===== config.mk =====
export PLATFORM = asap7
export DESIGN_NAME = dmem_access_unit_flat
export DESIGN_NICKNAME = d
export VERILOG_FILES = /design/src/rtl/dmem_access_unit_if.sv /design/src/rtl/dmem_access_unit.sv /design/src/flat_wrapper.sv
export SDC_FILE = /design/constraint.sdc
export NUM_CORES = 1
export LEC_CHECK = 0
export BUFFER_PORTS_ARGS = -buffer_cell BUFx2_ASAP7_75t_R
export CAP_MARGIN = 20
export CELL_PAD_IN_SITES_DETAIL_PLACEMENT = 1
export CELL_PAD_IN_SITES_GLOBAL_PLACEMENT = 1
export CORE_MARGIN = 0.5
export CORE_UTILIZATION = 44
export CORNER = WC
export CTS_CLUSTER_SIZE = 20
export DETAILED_ROUTE_END_ITERATION = 10
export GPL_TIMING_DRIVEN = 0
export PLACE_DENSITY_LB_ADDON = 0.1
export REMOVE_ABC_BUFFERS = 1
export SLEW_MARGIN = 5
export SYNTH_ARGS = -nofsm -noshare
export SYNTH_HDL_FRONTEND = slang
export SYNTH_SLANG_ARGS = --single-unit

===== constraint.sdc =====
# times in ps, capacitances in fF
create_clock -name clk -period 502 [get_ports clk]
set_clock_uncertainty 20 [all_clocks]
set_input_delay 100.4 -clock clk [delete_from_list [all_inputs] [get_ports clk]]
set_output_delay 100.4 -clock clk [all_outputs]
set_load 5 [all_outputs]

===== src/rtl/dmem_access_unit_if.sv =====
// rtl/dmem_access_unit_if.sv - request/response and data-memory signal bundle for dmem_access_unit
interface dmem_access_unit_if #(
    parameter int ADDR_W = 11,
    parameter int DATA_W = 32
);
    localparam int IDX_W = ADDR_W - 2;

    // Core request channel
    logic              req_valid;
    logic              req_ready;
    logic              req_write;
    logic [1:0]        req_size;
    logic              req_unsigned;
    logic [ADDR_W-1:0] req_addr;
    logic [DATA_W-1:0] req_wdata;

    // Core response channel
    logic              resp_valid;
    logic              resp_ready;
    logic [DATA_W-1:0] resp_rdata;
    logic              resp_error;

    // Word-level data memory port
    logic [IDX_W-1:0]  mem_read_addr;
    logic [DATA_W-1:0] mem_read_data;
    logic [IDX_W-1:0]  mem_write_addr;
    logic [DATA_W-1:0] mem_write_data;
    logic              mem_rw;

    // Core plus memory side
    modport master (
        output req_valid, req_write, req_size, req_unsigned, req_addr, req_wdata,
        output resp_ready, mem_read_data,
        input  req_ready, resp_valid, resp_rdata, resp_error,
        input  mem_read_addr, mem_write_addr, mem_write_data, mem_rw
    );

    // Access unit side
    modport slave (
        input  req_valid, req_write, req_size, req_unsigned, req_addr, req_wdata,
        input  resp_ready, mem_read_data,
        output req_ready, resp_valid, resp_rdata, resp_error,
        output mem_read_addr, mem_write_addr, mem_write_data, mem_rw
    );
endinterface


===== src/rtl/dmem_access_unit.sv =====
// rtl/dmem_access_unit.sv - byte-addressed load/store initiator for a 512-word data memory
module dmem_access_unit #(
    parameter int ADDR_W = 11,
    parameter int DATA_W = 32
) (
    input  logic              clk,
    input  logic              reset_n,
    dmem_access_unit_if.slave bus
);
    localparam logic [2:0] IDLE  = 3'd0;
    localparam logic [2:0] RD    = 3'd1;
    localparam logic [2:0] MERGE = 3'd2;
    localparam logic [2:0] WR    = 3'd3;
    localparam logic [2:0] RESP  = 3'd4;

    logic [2:0]        state;
    logic              latWrite;
    logic [1:0]        latSize;
    logic              latUnsigned;
    logic [1:0]        latOff;
    logic [DATA_W-1:0] latWdata;

    logic              reqError;
    logic [7:0]        laneByte;
    logic [15:0]       laneHalf;
    logic [DATA_W-1:0] loadValue;
    logic [DATA_W-1:0] mergedWord;

    assign bus.req_ready = (state == IDLE);

    // Misaligned or illegal-size requests never touch memory
    always_comb begin
        reqError = 1'b0;
        case (bus.req_size)
            2'b01:   reqError = bus.req_addr[0];
            2'b10:   reqError = (bus.req_addr[1:0] != 2'b00);
            2'b11:   reqError = 1'b1;
            default: reqError = 1'b0;
        endcase
    end

    // Little-endian lane extraction with sign/zero extension, and store merge into the old word
    always_comb begin
        laneByte   = bus.mem_read_data[{latOff, 3'b000} +: 8];
        laneHalf   = bus.mem_read_data[{latOff[1], 4'b0000} +: 16];
        loadValue  = bus.mem_read_data;
        mergedWord = bus.mem_read_data;
        case (latSize)
            2'b00: begin
                loadValue = {{24{~latUnsigned & laneByte[7]}}, laneByte};
                mergedWord[{latOff, 3'b000} +: 8] = latWdata[7:0];
            end
            2'b01: begin
                loadValue = {{16{~latUnsigned & laneHalf[15]}}, laneHalf};
                mergedWord[{latOff[1], 4'b0000} +: 16] = latWdata[15:0];
            end
            default: begin
                loadValue  = bus.mem_read_data;
                mergedWord = latWdata;
            end
        endcase
    end

    // Sequencer: every memory-facing output is a flop so mem_rw never glitches
    always_ff @(posedge clk or negedge reset_n) begin
        if (!reset_n) begin
            state              <= IDLE;
            latWrite           <= 1'b0;
            latSize            <= 2'b00;
            latUnsigned        <= 1'b0;
            latOff             <= 2'b00;
            latWdata           <= '0;
            bus.resp_valid     <= 1'b0;
            bus.resp_error     <= 1'b0;
            bus.resp_rdata     <= '0;
            bus.mem_rw         <= 1'b0;
            bus.mem_read_addr  <= '0;
            bus.mem_write_addr <= '0;
            bus.mem_write_data <= '0;
        end else begin
            case (state)
                IDLE: begin
                    if (bus.req_valid) begin
                        latWrite    <= bus.req_write;
                        latSize     <= bus.req_size;
                        latUnsigned <= bus.req_unsigned;
                        latOff      <= bus.req_addr[1:0];
                        latWdata    <= bus.req_wdata;
                        if (reqError) begin
                            bus.resp_valid <= 1'b1;
                            bus.resp_error <= 1'b1;
                            bus.resp_rdata <= '0;
                            state          <= RESP;
                        end else if (bus.req_write && bus.req_size == 2'b10) begin
                            // Full-word store needs no old data: go straight to setup
                            bus.mem_write_addr <= bus.req_addr[ADDR_W-1:2];
                            bus.mem_write_data <= bus.req_wdata;
                            state              <= MERGE;
                        end else begin
                            bus.mem_read_addr <= bus.req_addr[ADDR_W-1:2];
                            state             <= RD;
                        end
                    end
                end
                RD: begin
                    if (latWrite) begin
                        bus.mem_write_addr <= bus.mem_read_addr;
                        bus.mem_write_data <= mergedWord;
                        state              <= MERGE;
                    end else begin
                        bus.resp_valid <= 1'b1;
                        bus.resp_error <= 1'b0;
                        bus.resp_rdata <= loadValue;
                        state          <= RESP;
                    end
                end
                MERGE: begin
                    bus.mem_rw <= 1'b1;
                    state      <= WR;
                end
                WR: begin
                    bus.mem_rw     <= 1'b0;
                    bus.resp_valid <= 1'b1;
                    bus.resp_error <= 1'b0;
                    bus.resp_rdata <= '0;
                    state          <= RESP;
                end
                RESP: begin
                    if (bus.resp_ready) begin
                        bus.resp_valid <= 1'b0;
                        state          <= IDLE;
                    end
                end
                default: state <= IDLE;
            endcase
        end
    end
endmodule


===== src/flat_wrapper.sv =====
// flat-port wrapper written by rule: the top's interface ports become plain ports
module dmem_access_unit_flat 
#(
    parameter int ADDR_W = 11,
    parameter int DATA_W = 32
)
  (clk, reset_n, bus_req_valid, bus_req_write, bus_req_size, bus_req_unsigned, bus_req_addr, bus_req_wdata, bus_resp_ready, bus_mem_read_data, bus_req_ready, bus_resp_valid, bus_resp_rdata, bus_resp_error, bus_mem_read_addr, bus_mem_write_addr, bus_mem_write_data, bus_mem_rw);
  dmem_access_unit_if #(.ADDR_W(ADDR_W), .DATA_W(DATA_W)) bus_i ();
  input  logic clk;
  input  logic reset_n;
  input wire logic [$bits(bus_i.req_valid)-1:0] bus_req_valid;
  input wire logic [$bits(bus_i.req_write)-1:0] bus_req_write;
  input wire logic [$bits(bus_i.req_size)-1:0] bus_req_size;
  input wire logic [$bits(bus_i.req_unsigned)-1:0] bus_req_unsigned;
  input wire logic [$bits(bus_i.req_addr)-1:0] bus_req_addr;
  input wire logic [$bits(bus_i.req_wdata)-1:0] bus_req_wdata;
  input wire logic [$bits(bus_i.resp_ready)-1:0] bus_resp_ready;
  input wire logic [$bits(bus_i.mem_read_data)-1:0] bus_mem_read_data;
  output wire logic [$bits(bus_i.req_ready)-1:0] bus_req_ready;
  output wire logic [$bits(bus_i.resp_valid)-1:0] bus_resp_valid;
  output wire logic [$bits(bus_i.resp_rdata)-1:0] bus_resp_rdata;
  output wire logic [$bits(bus_i.resp_error)-1:0] bus_resp_error;
  output wire logic [$bits(bus_i.mem_read_addr)-1:0] bus_mem_read_addr;
  output wire logic [$bits(bus_i.mem_write_addr)-1:0] bus_mem_write_addr;
  output wire logic [$bits(bus_i.mem_write_data)-1:0] bus_mem_write_data;
  output wire logic [$bits(bus_i.mem_rw)-1:0] bus_mem_rw;
  assign bus_i.req_valid = bus_req_valid;
  assign bus_i.req_write = bus_req_write;
  assign bus_i.req_size = bus_req_size;
  assign bus_i.req_unsigned = bus_req_unsigned;
  assign bus_i.req_addr = bus_req_addr;
  assign bus_i.req_wdata = bus_req_wdata;
  assign bus_i.resp_ready = bus_resp_ready;
  assign bus_i.mem_read_data = bus_mem_read_data;
  assign bus_req_ready = bus_i.req_ready;
  assign bus_resp_valid = bus_i.resp_valid;
  assign bus_resp_rdata = bus_i.resp_rdata;
  assign bus_resp_error = bus_i.resp_error;
  assign bus_mem_read_addr = bus_i.mem_read_addr;
  assign bus_mem_write_addr = bus_i.mem_write_addr;
  assign bus_mem_write_data = bus_i.mem_write_data;
  assign bus_mem_rw = bus_i.mem_rw;
  dmem_access_unit #(.ADDR_W(ADDR_W), .DATA_W(DATA_W)) u_core (.clk(clk), .reset_n(reset_n), .bus(bus_i));
endmodule

; Word level (Yosys, flattened, before mapping)
; Cells that the tools add are included.
[totals]
out_inout_bits = 86
ff_bits = 126
word_cells = 88
[classes]
n_eq_ne = 15
shifts = 6
n_reduce_logical = 14
n_mux = 33
n_bitwise = 5
n_addsub = 2
[op_table]
columns = cell, count
row1 = $mux W32, 7
row2 = $pmux W32 S2, 3
row3 = $pmux W32 S3, 1
row4 = $bwmux W32, 2
row5 = $mux W9, 4
row6 = $shift A16 B7 Y32 const A, 1
row7 = $shift A8 B7 Y32 const A, 1
row8 = $shiftx A16 B7 Y32, 1
row9 = $shiftx A32 B6 Y16, 1
row10 = $shiftx A32 B6 Y8, 1
row11 = $shiftx A8 B7 Y32, 1
row12 = $pmux W9 S2, 1
row13 = $pmux W3 S5, 1
row14 = $neg A5 Y7, 2
row15 = $mux W3, 4
row16 = $reduce_and A5 Y1, 2
row17 = $ne A2 B2 Y1 const B, 4
row18 = $reduce_and A4 Y1, 2
row19 = $eq A3 B2 Y1 const B, 2
row20 = $ne A2 B1 Y1 const B, 3
row21 = $pmux W1 S3, 2
row22 = $reduce_bool A2 Y1, 3
row23 = $mux W1, 5
row24 = $eq A2 B1 Y1 const B, 2
row25 = other kinds (14), 19

; Depth between registers and ports, before layout
; Gate-level depths: netlist (run 1).
[logic_depth]
word_depth = 6
ltp_mapped = 9

; Worst setup path after synthesis (run 1)
; OpenSTA, ideal clock, no wires.
[synth_timing]
kind = register to register
from = reg u_core.state[0]
to = reg u_core.bus.resp_rdata[5] (netlist name)
arrival_time_ps = 405.5
setup_time_ps = 38.5
setup_slack_ps = 38.0
t_required_ps = 443.5
stages_incl_launch_ff = 10
cell_sequence = DFFASRHQNx1 > BUFx3 > INVx1 > AND3x1 > BUFx3 > BUFx3 > NAND2x1 > BUFx3 > AO221x1 > OAI21x1
[synth_via]
elab_chain_len = 3
[synth_rtl]
columns = item, line_no
row1 = "start, declared", dmem_access_unit.sv:16  ; logic [2:0] state;
row2 = "start signal, assigned", dmem_access_unit.sv:67  ; state <= IDLE;
row3 = "start signal, assigned", dmem_access_unit.sv:93  ; state <= RESP;
row4 = "start signal, assigned", dmem_access_unit.sv:98  ; state <= MERGE;
row5 = $eq A3 B1 Y1 (tied with other cells), dmem_access_unit.sv:81  ; case (state)
row6 = $ne A2 B2 Y1 (no line) (tied with other cells), n/a
row7 = $reduce_and A4 Y1 (no line), n/a
; Several ways; a longest one is shown, not always the timed one.
; A chain may end at the register's enable or synchronous reset.

; Worst setup path in the final report (run 1)
[layout_timing]
from = reg u_core.state[0]
to = reg u_core.bus.mem_write_data[7] (netlist name)
[layout_via]
elab_chain_len = 3
[layout_rtl]
columns = item, line_no
row1 = $eq A3 B1 Y1 / $logic_not A3 Y1 (equally long branches), dmem_access_unit.sv:81
row2 = $ne A2 B1 Y1 (no line) (tied with other cells), n/a
row3 = $reduce_and A5 Y1 (no line), n/a
; Several ways; a longest one is shown, not always the timed one.

==> results.json, run 1 <==
{
  "final_cell_mix": "BUFx2 (224), INVx1 (132), DFFASRHQNx1 (126), TIEHIx1 (126), AO21x1 (89)",
  "cts_tree": "done",
  "syn_area_um2": 109,
  "worst_pin_slew_ps": 141,
  "drv_cap": 0,
  "synth_comb_area_leader": "compound AO/OA/AOI/OAI gates",
  "diodes": 0,
  "cp_top_family": "buffers and inverters",
  "place_congestion": 0.573,
  "grt_pass1_wl_um": 4650,
  "synth.avg_cell_area_um2": 0.132,
  "final_nets": 1232,
  "p_per_area_nw_per_um2": 11600,
  "drt_iter0_markers": 282,
  "wl_m3_um": 1600,
  "worstPathArrival_ps": 561,
  "setup-violations-final": 0,
  "grt-ovfl-total": 0,
  "rsz0062_at_grt": "false",
  "grt_usage_pct": 13.1,
  "finalHoldViolCount": 0,
  "status": "finished clean",
  "synth-compound-area-share_pct": 27.2,
  "ys_warn_count": 1,
  "die_h_um": 16.8,
  "synth_xor_area_share_pct": 0,
  "path_buf_inv": 4,
  "numPortBuffers": 168,
  "ir_drop_uv": 3600,
  "synth_seq_area_share_pct": 43.7,
  "post_route_cells_drive_above_1_share_pct": 36.7,
  "slew_viol_final": 0,
  "pre_cts_ws_ps": -188,
  "grt_max_degree": 52,
  "worstSetupEndpointType": "flop",
  "fin_hold_ws_ps": 5.71,
  "start_util_pct": 44.4,
  "ys_types": 33,
  "hold_path.class": "in -> reg",
  "ys_ff_latch": 126,
  "routed-wl-m4_um": 279,
  "period_needed_ps": 493,
  "die_w_um": 16.8,
  "ios": 169,
  "setup_slack_ps": 9.02,
  "cts-root-buf": "BUFx4",
  "min_period_over_period_pct": 98.2,
  "wl_per_cell_um": 2.40,
  "slowest_delay_ps": 113,
  "crit_required_ps": 570,
  "cp-start-kind": "flop",
  "cts.clk_slew.worst_paths_ps": 23,
  "crit_path_max_fanout": 19,
  "drc": 0,
  "cp_slowest_cell": "DFFASRHQNx1",
  "num-fill-cells": 1830,
  "fmax_ghz": 2.03,
  "grt_pass1_vias": 8618,
  "slew_headroom_pct": 56.0,
  "synthSimpleGateAreaFrac_pct": 17.2,
  "routed_via_density": 7.25,
  "insertion_delay_ps": 123,
  "wl_m2_um": 1130,
  "clock-sinks": 126,
  "vias": 9261,
  "synthAdderAreaFrac_pct": 0,
  "synthToLayoutAreaGrowth_pct": 28.6,
  "p_leak_nw": 1500,
  "dieArea_um2": 281,
  "coreArea_um2": 246,
  "ant_nets": 0,
  "clockBufferDepth": 2,
  "ctsHtreeMaxLevel": 4,
  "rows": 58,
  "crit_path_cell_trace": "BUFx6f -> BUFx3 -> NAND2x2 -> OR3x2 -> BUFx6f -> NAND2x2 -> BUFx16f -> AO32x1",
  "critPathKind": "reg -> reg",
  "syn_inst": 828,
  "numCtsBuffers": 17,
  "layout_commonest_cell": "BUFx2",
  "first_pass_iters": 4,
  "fin_cells": 1278,
  "wl_um": 3070,
  "hpwl_um": 2150,
  "dp.cells": 1179
}
sequential cells by signal, summed over array words and instances (netlist names):
| name | flops |
|---|---|
| u_core.bus.mem_write_data | 32 |
| u_core.bus.resp_rdata | 32 |
| u_core.latWdata | 32 |
| u_core.bus.mem_read_addr | 9 |
| u_core.bus.mem_write_addr | 9 |
| u_core.state | 3 |
| u_core.latOff | 2 |
| u_core.latSize | 2 |
| u_core.bus.mem_rw | 1 |
| u_core.bus.resp_error | 1 |
| u_core.bus.resp_valid | 1 |
| u_core.latUnsigned | 1 |
| u_core.latWrite | 1 |
area by class of cell:
| class | count | area [µm²] | area share (%) |
|---|---|---|---|
| multi-input cells | 478 | 49.6 | 35.3 |
| clock inverters | 7 | 0.569 | 0.404 |
| flip-flops and latches | 126 | 47.8 | 33.9 |
| well taps | 116 | 3.38 | 2.40 |
| repair buffers | 261 | 23.0 | 16.3 |
| clock buffers | 25 | 4.61 | 3.27 |
| inverters | 139 | 6.24 | 4.44 |
| tie cells | 126 | 5.51 | 3.92 |
per-stage QoR:
step	utilization [%]	power, W	cell area [µm²]	setup TNS, ps
after floorplan	-	0.00108	108	-23390
after global placement	50.2	0.00128	124	-48420
after detailed placement	52.3	0.00132	129	-10989
after CTS	56.6	0.00162	139	0
after global routing	57.2	0.00169	141	0
final	57.2	0.00163	141	0
where the power goes:
group	switching, W	total, W	internal [W]	leakage [nW]
logic	0.000534	0.000940	0.000405	1120
registers	0.0000658	0.000442	0.000376	283
clock network	0.0000993	0.000251	0.000151	102
path summary, 6_finish.rpt:
path / from / end / slack, ps / depth (start not counted)
setup / recovery: u_core.state[0] / u_core.bus.mem_write_data[7] / 9 / 8
hold / removal: bus_mem_read_data[19] / u_core.bus.resp_rdata[19] / 6 / 2
setup reg to reg: u_core.state[0] / u_core.bus.mem_write_data[7] / 9 / 8
hold reg to reg: u_core.bus.resp_rdata[2] / u_core.bus.resp_rdata[2] / 61 / 1
max in group asynchronous: reset_n / u_core.bus.resp_rdata[26] / 329 / 5
min in group asynchronous: reset_n / u_core.bus.mem_write_data[23] / 21 / 4
repair_timing:
item	in CTS	in global routing
setup endpoints to repair	88	33
setup buffers	22	12
endpoints found under the hold margin	61	4
pin swaps	4	4
cloned	3	0
hold buffers	27	4
logic make-up (layout without fill, tap and decap cells):
group,after synthesis,count (layout)
other cells,1,126
flops,126,126
simple gates,209,210
buf+inv,226,432
compound gates,266,268
metal layers:
layer	vias up	share of wire [%]	GRT usage [%]
M1	3345	-	-
M2	5230	37	30.2
M3	577	52	28.2
M4	109	9.1	3.23
M5	0	2.1	2.29
M6	0	0	0
M7	-	0	0
synthesized netlist by cell type:
library cell,instances,area (µm²)
OAI22x1,15,2.19
OR3x2,1,0.102
AO22x1,1,0.131
DFFASRHQNx1,126,47.8
AOI211x1,1,0.175
NAND2x2,1,0.146
OR2x2,2,0.175
NAND2x1,34,2.97
AND5x1,1,0.117
BUFx3,10,0.875
BUFx2,71,5.18
AND4x1,19,1.94
NOR2x1,27,2.36
NOR3x1,1,0.160
OA211x2,17,1.98
OA21x2,31,3.16
AND2x2,58,5.07
AO32x1,32,3.73
INVx2,1,0.0583
INVx3,2,0.146
INVx1,136,5.95
AND3x1,39,3.41
OR4x1,6,0.612
BUFx6f,5,0.729
TIEHIx1,1,0.0437
AOI21x1,26,3.03
AO21x2,1,0.102
AO221x1,34,4.96
AO21x1,90,7.87
OAI21x1,9,1.05
OR3x1,20,1.75
AOI22x1,9,1.31
BUFx4f,1,0.117
No activity file was read; power rests on OpenSTA's default activity.
==> inputs of run 2 (changes only) <==
--- a/config.mk
+++ b/config.mk
@@ -10,7 +10,7 @@
 export CELL_PAD_IN_SITES_DETAIL_PLACEMENT = 1
 export CELL_PAD_IN_SITES_GLOBAL_PLACEMENT = 1
 export CORE_MARGIN = 0.5
-export CORE_UTILIZATION = 44
+export CORE_UTILIZATION = 40
 export CORNER = WC
 export CTS_CLUSTER_SIZE = 20
 export DETAILED_ROUTE_END_ITERATION = 10
==> constraint.sdc (replaced) <==
# times in ps, capacitances in fF
create_clock -name clk -period 420 [get_ports clk]
set_clock_uncertainty 20 [all_clocks]
set_input_delay 84 -clock clk [delete_from_list [all_inputs] [get_ports clk]]
set_output_delay 84 -clock clk [all_outputs]
set_load 5 [all_outputs]
==> run 2 against run 1 <==
Net effect:
- the flow now finishes with violations (negative setup slack)
- clock power rose by 21%
- sequential cell count did not move
- register-to-register slack got worse by 54 ps
- global-route usage rose by 0.45 points
- largest cell class unchanged
==> results.json, run 2 (same netlist as run 1, synthesis figures left out) <==
{
  "final_nets": 1370,
  "rows": 61,
  "critPathKind": "reg -> reg",
  "clockBufferDepth": 2,
  "setup_slack_ps": -45.0,
  "wl_m2_um": 1250,
  "insertion_delay_ps": 125,
  "post_route_cells_drive_above_1_share_pct": 44.0,
  "coreArea_um2": 271,
  "cp-start-kind": "flop",
  "numPortBuffers": 168,
  "drc": 0,
  "wl_um": 3570,
  "crit_required_ps": 490,
  "ant_nets": 0,
  "crit_path_max_fanout": 8,
  "fmax_ghz": 2.15,
  "start_util_pct": 40.3,
  "cts.clk_slew.worst_paths_ps": 22,
  "vias": 10200,
  "hpwl_um": 2210,
  "diodes": 0,
  "rsz0062_at_grt": "true",
  "hold_path.class": "in -> reg",
  "swShare_pct": 42.1,
  "clockPowerShare_pct": 14.0,
  "slew_headroom_pct": 53.2,
  "min_period_over_period_pct": 111,
  "grt_max_degree": 39,
  "layout_commonest_cell": "BUFx2",
  "grt_pass1_vias": 9095,
  "worst_pin_slew_ps": 150,
  "wl_per_cell_um": 2.51,
  "worstPathArrival_ps": 535,
  "status": "finished, violations left",
  "wl_m3_um": 1810,
  "cts-root-buf": "BUFx4",
  "comb_power_share_pct": 61.7,
  "grt_pass1_wl_um": 5090,
  "finalHoldViolCount": 0,
  "dp.cells": 1186,
  "final_cell_mix": "BUFx2 (305), INVx1 (130), DFFASRHQNx1 (126), TIEHIx1 (126), AO21x1 (87)",
  "drt_iter0_markers": 253,
  "routed-wl-m4_um": 409,
  "worstSetupEndpointType": "flop",
  "place_congestion": 0.543,
  "fin_cells": 1422,
  "numCtsBuffers": 17,
  "period_needed_ps": 465,
  "placed_area_um2": 129,
  "p_leak_nw": 1870,
  "ctsHtreeMaxLevel": 4,
  "die_h_um": 17.5,
  "drv_cap": 0,
  "p_seq_share_pct": 24.2,
  "largestRegisters": "u_core.bus.mem_write_data x32, u_core.bus.resp_rdata x32, u_core.latWdata x32",
  "grt_usage_pct": 13.6,
  "fin_hold_ws_ps": 10.2,
  "grt-ovfl-total": 0,
  "p_per_area_nw_per_um2": 13800,
  "ios": 169,
  "final_area_um2": 157,
  "ir_drop_uv": 5650,
  "clock-sinks": 126,
  "switchingPower_w": 0.000912,
  "slew_viol_final": 0,
  "cts_tree": "done",
  "setup-violations-final": 121,
  "p_int_w": 0.00125,
  "routed_via_density": 7.17,
  "violations": "negative setup slack",
  "dieArea_um2": 308,
  "die_w_um": 17.5,
  "first_pass_iters": 6,
  "synthToLayoutAreaGrowth_pct": 43.5
}
run 2: cell count changes in the layout (fill, tap and decap cells not counted), moves of 3 or more:
cell / before / now
BUFx3: 3 / 15
BUFx12f: 3 / 19
AO21x2: 4 / 10
INVx3: 4 / 8
AND2x2: 58 / 49
AND2x4: 0 / 8
BUFx2: 224 / 305
BUFx6f: 28 / 44
INVx2: 5 / 2
run 2: area by class of cell:
class / count / area (µm²)
tap: 122 / 3.56
multi-input combinational: 486 / 51.6
timing repair inverter: 3 / 0.408
clock buffer: 25 / 4.68
clock inverter: 7 / 0.569
fill: 2031 / 114
timing repair buffer: 388 / 36.4
inverter: 139 / 6.47
sequential: 126 / 47.8
tie: 126 / 5.51
run 2: power groups by stage:
stage               Clock, W  Combinational, W  Sequential, W
finish              0.000304           0.00134       0.000525
global route        0.000316           0.00138       0.000531
CTS                 0.000306           0.00126       0.000522
detailed placement         0           0.00103       0.000550
global placement           0          0.000972       0.000563
floorplan                  0          0.000753       0.000543
run 2: critical path, cell delays in order (launching register included):
cell         delay, ps
DFFASRHQNx1        108
BUFx3               53
AND2x4              32
AO21x1              31
AO32x1              60
AND5x2              77
AO221x1             46
run 2: final timing paths:
kind / slack [ps] / end / cells after the start / from
max: -45 / u_core.bus.resp_rdata[18] / 6 / u_core.latOff[1]
min: 10 / u_core.bus.resp_rdata[9] / 4 / bus_mem_read_data[9]
max reg2reg: -45 / u_core.bus.resp_rdata[18] / 6 / u_core.latOff[1]
min reg2reg: 62 / u_core.bus.resp_rdata[4] / 1 / u_core.bus.resp_rdata[4]
max in group asynchronous: 253 / u_core.latWdata[24] / 6 / reset_n
min in group asynchronous: 26 / u_core.bus.resp_rdata[20] / 5 / reset_n
run 2: per-layer routing:
layer | track usage, % | part of all wire (%) | up-vias
M1 | - | - | 3637
M6 | 0 | 0 | 0
M5 | 2.98 | 2.9 | 0
M2 | 31.4 | 35 | 5640
M7 | 0 | 0 | -
M4 | 3.51 | 11 | 126
M3 | 28.5 | 51 | 792
run 2: through the flow:
step / worst slack (ps) / TNS, ps / power [W] / utilization [%]
3_5_place_dp: -280 / -20381 / 0.00158 / 47.5
2_1_floorplan: -423 / -33476 / 0.00130 / -
5_1_grt: -49.6 / -3798 / 0.00223 / 57.9
3_3_place_gp: -626 / -67985 / 0.00154 / 45.6
6_report: -45.0 / -3087 / 0.00217 / 57.9
4_1_cts: -43.2 / -1994 / 0.00208 / 56.1
run 2: what timing repair did:
action                                  in CTS  in global routing
gates cloned                                16                  8
pin swaps                                   36                 40
hold buffers                                87                  5
endpoints found under the setup margin     120                 87
gates resized for setup                    110                 47
setup buffers                               70                 22
endpoints found under the hold margin      156                 11
==> inputs of run 3 (changes only) <==
--- a/config.mk
+++ b/config.mk
@@ -16,6 +16,7 @@
 export DETAILED_ROUTE_END_ITERATION = 10
 export GPL_TIMING_DRIVEN = 0
 export PLACE_DENSITY_LB_ADDON = 0.1
+export RECOVER_POWER = 100
 export REMOVE_ABC_BUFFERS = 1
 export SLEW_MARGIN = 5
 export SYNTH_ARGS = -nofsm -noshare
==> run 3 against run 2 <==
Net effect:
- the run still ends with negative setup slack unresolved
- core utilization is 0.33 points lower
- register-to-register slack better by 3 ps
- maximum frequency is 0.72% higher
- sequential share of layout area is 0.17 points higher
- critical path type unchanged
- largest cell class unchanged
==> results.json, run 3 (same netlist as run 1, synthesis figures left out) <==
{
  "status": "finished, violations left",
  "violations": "negative setup slack",
  "cts_tree": "done",
  "cp-startpoint": "u_core.latOff[1]",
  "grt-ovfl-total": 0,
  "rrSetupSlack_ps": -42,
  "pre_cts_ws_ps": -280,
  "diodes": 0,
  "hold_path.class": "in -> reg",
  "grt_pass1_wl_um": 5090,
  "comb_power_share_pct": 61.7,
  "cp_top_family": "compound AO/OA/AOI/OAI gates",
  "drt_iter0_markers": 243,
  "largestRegisters": "u_core.bus.mem_write_data x32, u_core.bus.resp_rdata x32, u_core.latWdata x32",
  "layout_commonest_cell": "BUFx2",
  "grt_pass1_vias": 9095,
  "ir_drop_uv": 5480,
  "setup_slack_ps": -41.7,
  "worstSetupEndpointType": "flop",
  "crit_required_ps": 490,
  "slew_viol_final": 0,
  "cts-root-buf": "BUFx4",
  "p_leak_nw": 1850,
  "path_buf_inv": 1,
  "slowest_delay_ps": 108,
  "fin_hold_ws_ps": 10.3,
  "cts.clk_slew.worst_paths_ps": 22,
  "wl_per_cell_um": 2.52,
  "place_congestion": 0.543,
  "finalHoldViolCount": 0,
  "r2r-end": "u_core.bus.resp_rdata[18]",
  "fmax_ghz": 2.17,
  "drc": 0,
  "dp.cells": 1186,
  "utilization_pct": 57.5,
  "routed_via_density": 7.20,
  "multi_input_area_um2": 51.6,
  "crit_path_max_fanout": 8,
  "die_h_um": 17.5,
  "ant_nets": 0,
  "clockPowerShare_pct": 14.1,
  "worst_pin_slew_ps": 286,
  "swShare_pct": 42.2,
  "grt_max_degree": 39,
  "die_w_um": 17.5,
  "critPathKind": "reg -> reg",
  "rows": 61,
  "numPortBuffers": 168,
  "slew_headroom_pct": 10.5,
  "post_route_cells_drive_above_1_share_pct": 44.0,
  "ios": 169,
  "wl_um": 3580,
  "worstPathArrival_ps": 532,
  "cp-start-kind": "flop",
  "setup-violations-final": 121,
  "first_pass_iters": 4,
  "start_util_pct": 40.3,
  "synthToLayoutAreaGrowth_pct": 42.7,
  "placed_area_um2": 129,
  "fin_cells": 1422,
  "switchingPower_w": 0.000914,
  "r2r_cells": 6,
  "grt_usage_pct": 13.6,
  "hpwl_um": 2210,
  "final_cell_mix": "BUFx2 (310), INVx1 (130), DFFASRHQNx1 (126), TIEHIx1 (126), AO21x1 (87)",
  "regArea_um2": 47.8,
  "crit_path_cell_trace": "BUFx3 -> AND2x4 -> AO21x1 -> AO32x1 -> AND5x2 -> AO221x1",
  "ctsHtreeMaxLevel": 4,
  "final_nets": 1370,
  "num-fill-cells": 2033,
  "clockBufferDepth": 2,
  "p_per_area_nw_per_um2": 13900,
  "period_needed_ps": 462,
  "p_int_w": 0.00125,
  "min_period_over_period_pct": 110,
  "cp_slowest_cell": "DFFASRHQNx1",
  "r2r-start": "u_core.latOff[1]",
  "insertion_delay_ps": 125,
  "drv_cap": 0,
  "p_seq_share_pct": 24.2,
  "crit_cells": 6,
  "dieArea_um2": 308,
  "rsz0062_at_grt": "true",
  "final_area_um2": 156,
  "critPathCapture": "u_core.bus.resp_rdata[18]",
  "coreArea_um2": 271,
  "clock-sinks": 126,
  "numCtsBuffers": 17,
  "vias": 10200
}
[run 3: timing repair]
action / 4_1_cts / 5_1_grt
cloned: 16 / 8
pin swaps: 36 / 40
endpoints found under the hold margin: 156 / 11
hold buffers: 87 / 5
setup endpoints to repair: 120 / 87
resized for setup: 110 / 47
setup buffers: 70 / 22
[run 3: power groups by stage]
stage               clock network (W)  registers [W]  logic (W)
floorplan                           0       0.000543   0.000753
CTS                          0.000306       0.000522    0.00126
finish                       0.000304       0.000525    0.00134
global route                 0.000316       0.000531    0.00138
global placement                    0       0.000563   0.000972
detailed placement                  0       0.000550    0.00103
[run 3: worst min path at each step]
stage                                   from                          end  cells after the start
finish                  bus_mem_read_data[9]     u_core.bus.resp_rdata[9]                      4
global route            bus_mem_read_data[8]     u_core.bus.resp_rdata[8]                      4
CTS                        bus_req_wdata[18]          u_core.latWdata[18]                      3
detailed placement  u_core.bus.resp_rdata[9]     u_core.bus.resp_rdata[9]                      1
global placement    u_core.bus.resp_rdata[1]     u_core.bus.resp_rdata[1]                      1
floorplan                            reset_n  u_core.bus.mem_read_addr[0]                      0
[run 3: stage by stage]
step / setup TNS [ps] / total power [W]
5_1_grt: -3798 / 0.00223
2_1_floorplan: -33476 / 0.00130
3_5_place_dp: -20381 / 0.00158
6_report: -2959 / 0.00216
4_1_cts: -1994 / 0.00208
3_3_place_gp: -67985 / 0.00154
[run 3: metal layers]
layer  wire [µm]  GRT usage [%]
M4           390           3.51
M5           102           2.98
M6             0              0
M7             0              0
M3          1810           28.5
M2          1270           31.4
[run 3: tightest hold or removal path: stages]
cell and delay [ps]:
BUFx2 29, NAND2x1 15, OA211x2 35, OAI22x1 14
[run 3: final cells by class]
cell class,instances,share of cell area [%]
multi-input combinational,486,33.1
sequential,126,30.6
timing repair buffer,388,22.8
inverter,139,4.15
tie,126,3.53
clock buffer,25,3.00
tap,122,2.28
clock inverter,7,0.364
timing repair inverter,3,0.262
